### config.mk
export PLATFORM = asap7
export DESIGN_NAME = tone_gen
export DESIGN_NICKNAME = d
export VERILOG_FILES = /design/src/rtl/chip8_audio_pkg.sv /design/src/rtl/tone_wave_shape.sv /design/src/rtl/tone_gen.sv
export SDC_FILE = /design/constraint.sdc
export NUM_CORES = 1
export LEC_CHECK = 0
export ABC_AREA = 1
export CAP_MARGIN = 20
export CORE_MARGIN = 1.5
export CORE_UTILIZATION = 50
export CORNER = TC
export DETAILED_ROUTE_END_ITERATION = 12
export DONT_BUFFER_PORTS = 1
export PLACE_DENSITY = 0.68
export SETUP_SLACK_MARGIN = 2.0
export SLEW_MARGIN = 20
export SYNTH_ARGS = -nofsm -noshare
export SYNTH_HDL_FRONTEND = slang
export SYNTH_SLANG_ARGS = --single-unit
### constraint.sdc
# times in ps, capacitances in fF
create_clock -name clk_in -period 670 [get_ports clk_in]
set_input_delay 134 -clock clk_in [delete_from_list [all_inputs] [get_ports clk_in]]
set_output_delay 134 -clock clk_in [all_outputs]
set_load 0.5 [all_outputs]
### src/rtl/chip8_audio_pkg.sv
// Shared audio definitions for the CHIP-8 audio path (config_state and tone_gen).
package chip8_audio_pkg;

  localparam int unsigned PWM_BITS = 8;
  localparam int unsigned VOL_W    = 3;
  localparam int unsigned TIMBRE_W = 2;
  localparam int unsigned PROD_W   = PWM_BITS + VOL_W;

  localparam logic [31:0] PHASE_INC_LO_DEF = 32'd4837980;
  localparam logic [31:0] PHASE_INC_HI_DEF = 32'd9675959;

  typedef enum logic [TIMBRE_W-1:0] {
    TIMBRE_SQUARE  = 2'd0,
    TIMBRE_PULSE25 = 2'd1,
    TIMBRE_SAW     = 2'd2,
    TIMBRE_TRI     = 2'd3
  } timbre_e;

endpackage

### src/rtl/tone_wave_shape.sv
// Combinational waveform lookup from the phase top byte, followed by the volume scaler.
module tone_wave_shape
  import chip8_audio_pkg::*;
(
  input  logic [TIMBRE_W-1:0] timbre,
  input  logic [PWM_BITS-1:0] p,
  input  logic [VOL_W-1:0]    vol,
  output logic [PWM_BITS-1:0] level_c
);

  logic [PWM_BITS-1:0] wave;
  logic [PROD_W-1:0]   product;

  always_comb begin
    wave = '0;
    case (timbre_e'(timbre))
      TIMBRE_SQUARE:  wave = p[PWM_BITS-1] ? '0 : '1;
      TIMBRE_PULSE25: wave = (p[PWM_BITS-1 -: 2] == 2'b00) ? '1 : '0;
      TIMBRE_SAW:     wave = p;
      TIMBRE_TRI:     wave = p[PWM_BITS-1] ? ~{p[PWM_BITS-2:0], 1'b0}
                                           :  {p[PWM_BITS-2:0], 1'b0};
      default:        wave = '0;
    endcase
  end

  // Keep the top byte of the 11-bit product: wave * vol / 8.
  always_comb begin
    product = PROD_W'(wave) * PROD_W'(vol);
    level_c = product[PROD_W-1 -: PWM_BITS];
  end

endmodule

### src/rtl/tone_gen.sv
// Phase-accumulator tone generator driving an 8-bit PWM audio output.
module tone_gen
  import chip8_audio_pkg::*;
#(
  parameter int unsigned          PHASE_W      = 32,
  parameter logic [PHASE_W-1:0]   PHASE_INC_LO = PHASE_W'(PHASE_INC_LO_DEF),
  parameter logic [PHASE_W-1:0]   PHASE_INC_HI = PHASE_W'(PHASE_INC_HI_DEF)
) (
  input  logic                clk_in,
  input  logic                rst_in,
  input  logic                sound_on_in,
  input  logic [1:0]          timbre_in,
  input  logic                pitch_in,
  input  logic [2:0]          vol_in,
  output logic                pwm_out,
  output logic                audio_en_out,
  output logic [7:0]          level_out,
  output logic                sample_tick_out
);

  logic [PWM_BITS-1:0] pwm_cnt;
  logic [PHASE_W-1:0]  phase_q;
  logic [PWM_BITS-1:0] level_q;
  logic [PWM_BITS-1:0] scaled_c;
  logic [PHASE_W-1:0]  phase_inc_c;
  logic                wrap_c;

  assign wrap_c      = (pwm_cnt == '1);
  assign phase_inc_c = pitch_in ? PHASE_INC_HI : PHASE_INC_LO;

  tone_wave_shape u_wave_shape (
    .timbre  (timbre_in),
    .p       (phase_q[PHASE_W-1 -: PWM_BITS]),
    .vol     (vol_in),
    .level_c (scaled_c)
  );

  // Config inputs only take effect on the wrap edge so a period never changes mid-flight.
  always_ff @(posedge clk_in) begin
    if (rst_in) begin
      pwm_cnt         <= '0;
      phase_q         <= '0;
      level_q         <= '0;
      pwm_out         <= 1'b0;
      audio_en_out    <= 1'b0;
      sample_tick_out <= 1'b0;
    end else begin
      pwm_cnt         <= pwm_cnt + PWM_BITS'(1);
      pwm_out         <= (pwm_cnt < level_q);
      sample_tick_out <= wrap_c;
      if (wrap_c) begin
        audio_en_out <= sound_on_in;
        if (sound_on_in) begin
          phase_q <= phase_q + phase_inc_c;
          level_q <= scaled_c;
        end else begin
          phase_q <= '0;
          level_q <= '0;
        end
      end
    end
  end

  assign level_out = level_q;

endmodule
==> results of run 1 <==
-- cells by family (layout without fill, tap and decap cells) --
group / after synthesis / count (layout) / synth area share
simple gates: 206 / 206 / 0.301
buf+inv: 117 / 111 / 0.100
flops: 51 / 51 / 0.231
compound gates: 155 / 155 / 0.270
fa+ha+maj: 11 / 11 / 0.0303
xor+xnor: 27 / 27 / 0.0675
-- flip-flops by register name, indices dropped and copies added, names as in the netlist --
name,count
level_out,8
pwm_cnt,8
pwm_out,1
phase_q,32
audio_en_out,1
sample_tick_out,1
-- report_power, final --
group / switching (W) / internal [W]
logic: 0.0000229 / 0.0000138
registers: 0.000000420 / 0.0000898
clock network: 0.0000307 / 0.0000181
-- routing by layer --
layer / vias up / GRT usage
M1: 1812 / -
M2: 2389 / 0.164
M3: 156 / 0.141
M4: 13 / 0.0167
M5: 0 / 0.00881
M6: 0 / 0
M7: - / 0
-- Yosys cell counts (4+ instances only) --
master / count
AND3x1: 24
OAI22x1: 15
AO32x1: 13
NOR2x2: 6
BUFx2: 6
AND2x2: 38
OR2x2: 6
FAx1: 7
NAND2x1: 57
XNOR2x2: 7
NAND2x2: 6
INVx1: 92
OAI21x1: 31
OA21x2: 16
DFFHQNx1: 51
INVx2: 6
NOR2x1: 50
OR3x1: 8
AO21x1: 39
AO22x1: 4
MAJx2: 4
NAND3x1: 4
AOI21x1: 30
XOR2x2: 19
-- cell usage in the layout, fill, tap and decap left out, drive strengths merged --
cell / count
INV: 105
NAND2: 63
NOR2: 56
DFFHQN: 51
AND2: 40
AO21: 39
OAI21: 31
AOI21: 30
AND3: 24
XOR2: 20
OA21: 16
OAI22: 15
AO32: 13
OR3: 8
XNOR2: 7
FA: 7
OR2: 6
BUF: 6
NAND3: 5
MAJ: 4
AO22: 4
AND4: 3
AO221: 3
AOI22: 2
OA211: 1
OA22: 1
OR4: 1
-- area by class of cell --
type	instances	share of cell area
clock buffer	6	0.00950
multi-input combinational	399	0.653
inverter	103	0.0731
tap	82	0.0362
clock inverter	2	0.00287
sequential	51	0.225
-- path summary, 6_finish.rpt --
check	endpoint	cells past startpoint	from	slack (ps)
max reg2reg	level_out[5]$_SDFFE_PP0P_	17	phase_q[31]$_SDFFE_PP0P_	141
min reg2reg	level_out[4]$_SDFFE_PP0P_	1	level_out[4]$_SDFFE_PP0P_	52
min	level_out[4]$_SDFFE_PP0P_	1	level_out[4]$_SDFFE_PP0P_	52
max	level_out[5]$_SDFFE_PP0P_	17	phase_q[31]$_SDFFE_PP0P_	141
-- critical path: cells and delay by family (launching register included) --
| family | cells | cell delay (ps) |
|---|---|---|
| flip-flops | 1 | 100 |
| adder cells (fa/ha/maj) | 2 | 87 |
| buffers and inverters | 4 | 81 |
| AO/OA/AOI/OAI | 4 | 80 |
| AND/OR/NAND/NOR | 7 | 166 |
-- stage by stage --
step	hold slack, ps	instance area [um2]
2_1_floorplan	51.1	64.4
3_3_place_gp	53.1	65.2
3_5_place_dp	53.0	65.2
4_1_cts	52.2	66.0
5_1_grt	54.4	66.0
6_report	52.3	66.0
==> out/qor.yml, run 1 <==
status:
  status: "completed"
yosys:
  ys_seq_area_frac: 0.231
  synthArstFlopShare: 0
  syn_area_um2: 64.4
  yosys-top-cells-area: "DFFHQNx1 23%, NAND2x1 7.7%, NOR2x1 6.8%"
  synth_largest_area_cell: "DFFHQNx1"
  synth_fp_nets: 583
  synth_top_area_share: 0.231
  ys_ff_latch: 51
  synthDistinctLibCells: 41
  netlist_instances: 567
  syn_avg_cell_area_um2: 0.114
  synthFlopType: "DFFHQNx1"
  yosysWarnings: 1
cells_and_area:
  fill_cells: 704
  ff_latch_area_um2: 14.9
  utilization: 0.528
  final_nets: 576
  instances_no_fill: 643
  area_growth_pct: 2.44
  drive_above_1_share: 0.225
  n_antenna_cell: 0
  multiInputGateArea_um2: 43.1
route:
  wl_m2_um: 463
  drt_wl_total_um: 1140
  drt_iter0_markers: 98
  drcViolationCount: 0
  highest_layer: "M5"
  dr_wl_m4_um: 99
  drt_first_pass_iters: 4
  wl_per_cell_um: 1.78
  vias: 4370
  wl_m3_um: 563
  viasPerCell: 6.80
  ant_nets: 0
grt:
  grt_pass1_vias: 4177
  globalRouteTotalUtil: 0.0684
  grt_start_max_net_pins: 21
  gr-total-overflow: 0
  grt_pass1_wl_um: 1930
place:
  gp_congestion: 0.522
  post-place-ws_ps: 130
  dp_hpwl_um: 909
  dp_cells: 635
  port_buffers: 0
floorplan:
  rows: 41
  die_x_um: 14.3
  ioPinCount: 20
  initial_core_util: 0.515
  core_area_um2: 125
  die_area_um2: 206
  die_h_um: 14.3
sta:
  slew_viol_final: 0
  period_needed_ps: 529
  rsz0062_at_grt: "no"
  tightest_slew_ps: 151
  finalCritPeriodShare: 0.790
  setup_tns_ps: 0
  setup_violations: 0
  timing.final.ws_setup_ps: 141
  finClkSkew_ps: 4.43
  hold_viol_final: 0
  fmax_mhz: 1890
  slew_headroom: 0.528
setup_path:
  crit_type: "flop to flop"
  worst_path_most_repeated_cell: "INVx1"
  endpoint_kind: "flop"
  cp.arrival_ps: 577
  crit_required_ps: 717
  cp-start-kind: "flop"
  crit_path_max_fanout: 10
  cpMaxStageDelayCell: "DFFHQNx1"
  max_stage_delay_ps: 100
  crit_path_cell_trace: "INVx4 -> NOR2x2 -> NAND2x1 -> NAND2x1 -> OA21x2 -> INVx1 -> FAx1 -> AND2x2 -> INVx1 -> AOI21x1 -> AND2x2 -> FAx1 -> INVx1 -> AND4x1 -> OAI21x1 -> AND2x4 -> OAI21x1"
cts:
  cts.sinks: 51
  cts_hold_buf: 0
  cts_buffer_depth: 2
  cts_inserted_buffers: 5
  htreeDepth: 2
  clock_latency_ps: 59
  postCtsSetupRepairBufs: 0
  ctsResizeCount: 0
  clkSlewWorstSetupHoldPaths_ps: 30
  cts_root_buf: "BUFx4"
  cts_tree: "done"
worst_hold_path:
  hp-class: "flop to flop"
power_and_ir_drop:
  finalPower_w: 0.000176
  powerDensity_mw_per_mm2: 2670
  vdd_drop_max_uv: 2260
  p_leak_nw: 58.4
run:
  cap_viol_max_count: 0
Power figures use the tool's default switching activity.
==> run 2: changes to the inputs <==
--- a/config.mk
+++ b/config.mk
@@ -12,7 +12,7 @@
 export CORNER = TC
 export DETAILED_ROUTE_END_ITERATION = 12
 export DONT_BUFFER_PORTS = 1
-export PLACE_DENSITY = 0.68
+export PLACE_DENSITY = 0.7
 export SETUP_SLACK_MARGIN = 2.0
 export SLEW_MARGIN = 20
 export SYNTH_ARGS = -nofsm -noshare
==> constraint.sdc (replaced) <==
# times in ps, capacitances in fF
create_clock -name clk_in -period 425 [get_ports clk_in]
set_input_delay 85 -clock clk_in [delete_from_list [all_inputs] [get_ports clk_in]]
set_output_delay 85 -clock clk_in [all_outputs]
set_load 0.5 [all_outputs]
==> run 2 against run 1 <==
Routed wire length rose by 4.5%. Critical path depth unchanged. Clock power grew 110%. Clock-buffer cell count up 1. Via count grew 7.8%. Hold slack lost 39 ps. Final area increased by 9.4%. Highest routed layer unchanged.
==> out/qor.yml, run 2 (synthesis results as in run 1) <==
status:
  status: "completed"
sta:
  slew_viol_final: 0  # unchanged
  hold_viol_final: 0  # unchanged
  rsz0062_at_grt: "yes"
  slew_headroom: 0.669  # +0.141
  period_needed_ps: 412  # -118 ps
  finClkSkew_ps: 5.71  # +1.29 ps
  fmax_mhz: 2430  # +29%
  finalCritPeriodShare: 0.968  # +0.178
  setup_violations: 0  # unchanged
  setup_tns_ps: 0  # unchanged
  tightest_slew_ps: 106  # -45.1 ps
  timing.final.ws_setup_ps: 13.5  # -127 ps
place:
  dp_hpwl_um: 974  # +7.2%
  post-place-ws_ps: -46.1  # -176 ps
  port_buffers: 0  # unchanged
  gp_congestion: 0.538  # +3.0%
  placed_cell_area_um2: 70.2  # +7.8%
cells_and_area:
  final_common_cell: "INVx1"
  final_nets: 637  # +11%
  drive_above_1_share: 0.315  # +0.0905
  layout_common_cells: "88 x INVx1, 59 x BUFx3, 54 x NAND2x1, 51 x DFFHQNx1, 48 x NOR2x1"
  fin_area_um2: 72.2  # +9.4%
  largest_register: "phase_q"
  ff_latch_area_um2: 14.9  # unchanged
  n_antenna_cell: 0  # unchanged
  fill_cells: 707  # +0.43%
  largest_reg_flops: 32  # unchanged
  multiInputGateArea_um2: 43.4  # +0.68%
  area_growth_pct: 12.0
setup_path:
  crit_path_cell_trace: "INVx2 -> NAND2x2 -> NAND2x2 -> NAND2x1 -> OA21x2 -> INVx2 -> FAx1 -> AND2x2 -> INVx2 -> AOI21x1 -> AND2x2 -> FAx1 -> INVx1 -> AND4x1 -> OAI21x1 -> AND2x4 -> OAI21x1"
  cp-start-kind: "flop"
  crit_type: "flop to flop"
  cpMaxStageDelayCell: "DFFHQNx1"
  max_stage_delay_ps: 73  # -28 ps
  worst_path_most_repeated_cell: "INVx2"
  crit_path_max_fanout: 3  # -7
  endpoint_kind: "flop"
  cp.arrival_ps: 460  # -117 ps
  cp-startpoint: "phase_q[30]$_SDFFE_PP0P_"
  r2r_start: "phase_q[30]$_SDFFE_PP0P_"
  crit_required_ps: 473  # -244 ps
route:
  ant_nets: 0  # unchanged
  drcViolationCount: 0  # unchanged
  wl_per_cell_um: 1.69  # -4.6%
  wl_m3_um: 604  # +7.3%
  vias: 4711  # +7.8%
  drt_first_pass_iters: 4  # unchanged
  wl_m2_um: 461  # -0.43%
  drt_wl_total_um: 1190  # +4.5%
  dr_wl_m4_um: 97  # -2.0%
  drt_iter0_markers: 78  # -20%
  viasPerCell: 6.69  # -1.5%
power_and_ir_drop:
  power_frac_comb: 0.220  # +0.011
  vdd_drop_max_uv: 3490  # +55%
  switchingPower_w: 0.0000892  # +65%
  internal_power_w: 0.000222  # +82%
  p_leak_nw: 69.7  # +19%
  power_frac_seq: 0.457  # -0.056
  swShare: 0.287  # -0.0211
  clock_power_share: 0.323  # +0.045
  powerDensity_mw_per_mm2: 4310  # +62%
cts:
  clock_latency_ps: 61  # about the same
  cts_root_buf: "BUFx4"
  clkSlewWorstSetupHoldPaths_ps: 32  # +2 ps
  htreeDepth: 2  # unchanged
  cts.sinks: 51  # unchanged
  cts_inserted_buffers: 5  # unchanged
  cts_buffer_depth: 2  # unchanged
  cts_hold_buf: 0  # unchanged
  cts_tree: "done"
floorplan:
  die_area_um2: 206  # unchanged
  rows: 41  # unchanged
  die_x_um: 14.3  # unchanged
  ioPinCount: 20  # unchanged
  core_area_um2: 125  # unchanged
  initial_core_util: 0.515  # unchanged
  die_h_um: 14.3  # unchanged
run:
  cap_viol_max_count: 0  # unchanged
grt:
  globalRouteTotalUtil: 0.0710  # +0.00254
  grt_pass1_vias: 4458  # +6.7%
  gr-total-overflow: 0  # unchanged
  grt_pass1_wl_um: 2000  # +3.9%
  grt_start_max_net_pins: 21  # unchanged
worst_hold_path:
  hold_path_startpoint: "rst_in"
  hp-class: "input pin to flop"
==> run 2: worst max-delay path: cells and delay by family (launching register included) <==
family	cells	cell delay, ps
and+or+nand+nor	7	146
DFF	1	73
AOI/OAI and AO/OA	4	67
buffers and inverters	4	56
adders and majority gates	2	55
==> run 2: power by group through the flow <==
stage                     sequential [W]  combinational, W  clock (W)
after CTS                       0.000142         0.0000676   0.000101
after global routing            0.000142         0.0000720   0.000105
after floorplan                 0.000148         0.0000594          0
after global placement          0.000149         0.0000650          0
final                           0.000142         0.0000684   0.000101
after detailed placement        0.000149         0.0000658          0
==> run 2: layout make-up <==
type | count | area share
inverter | 103 | 0.0681
clock inverter | 1 | 0.00141
tap | 82 | 0.0331
timing repair buffer | 61 | 0.0756
multi-input combinational | 399 | 0.601
sequential | 51 | 0.206
clock buffer | 7 | 0.0148
==> run 2: metal layers <==
layer  global-route usage  vias to the layer above  part of all wire
M7                      0                        -                 0
M6                      0                        0                 0
M5                 0.0133                        0             0.025
M4                 0.0165                       18             0.081
M3                  0.149                      214              0.51
M2                  0.163                     2546              0.39
M1                      -                     1933                 -
==> run 2: metrics by stage <==
| stage | instances | hold slack, ps | util | power (W) |
|---|---|---|---|---|
| 6_report | 704 | 13.7 | 0.578 | 0.000311 |
| 5_1_grt | 704 | 11.9 | 0.578 | 0.000319 |
| 4_1_cts | 702 | 13.7 | 0.574 | 0.000311 |
| 3_5_place_dp | 690 | 53.5 | 0.562 | 0.000214 |
| 3_3_place_gp | 690 | 52.9 | 0.562 | 0.000214 |
| 2_1_floorplan | 567 | 51.1 | - | 0.000208 |
==> run 2: what timing repair did <==
action                                  CTS  global route
gates resized for setup                   0             5
pin swaps                                 2             3
hold endpoints to repair                  0             0
endpoints found under the setup margin    6             5
setup buffers                             4             2
==> run 2: final timing paths <==
path	end	slack, ps	cells after the start
worst max-delay path	level_out[5]$_SDFFE_PP0P_	13	17
worst min-delay path	pwm_out$_SDFF_PP0_	14	1
worst max register to register	level_out[5]$_SDFFE_PP0P_	13	17
worst min register to register	level_out[4]$_SDFFE_PP0P_	53	1
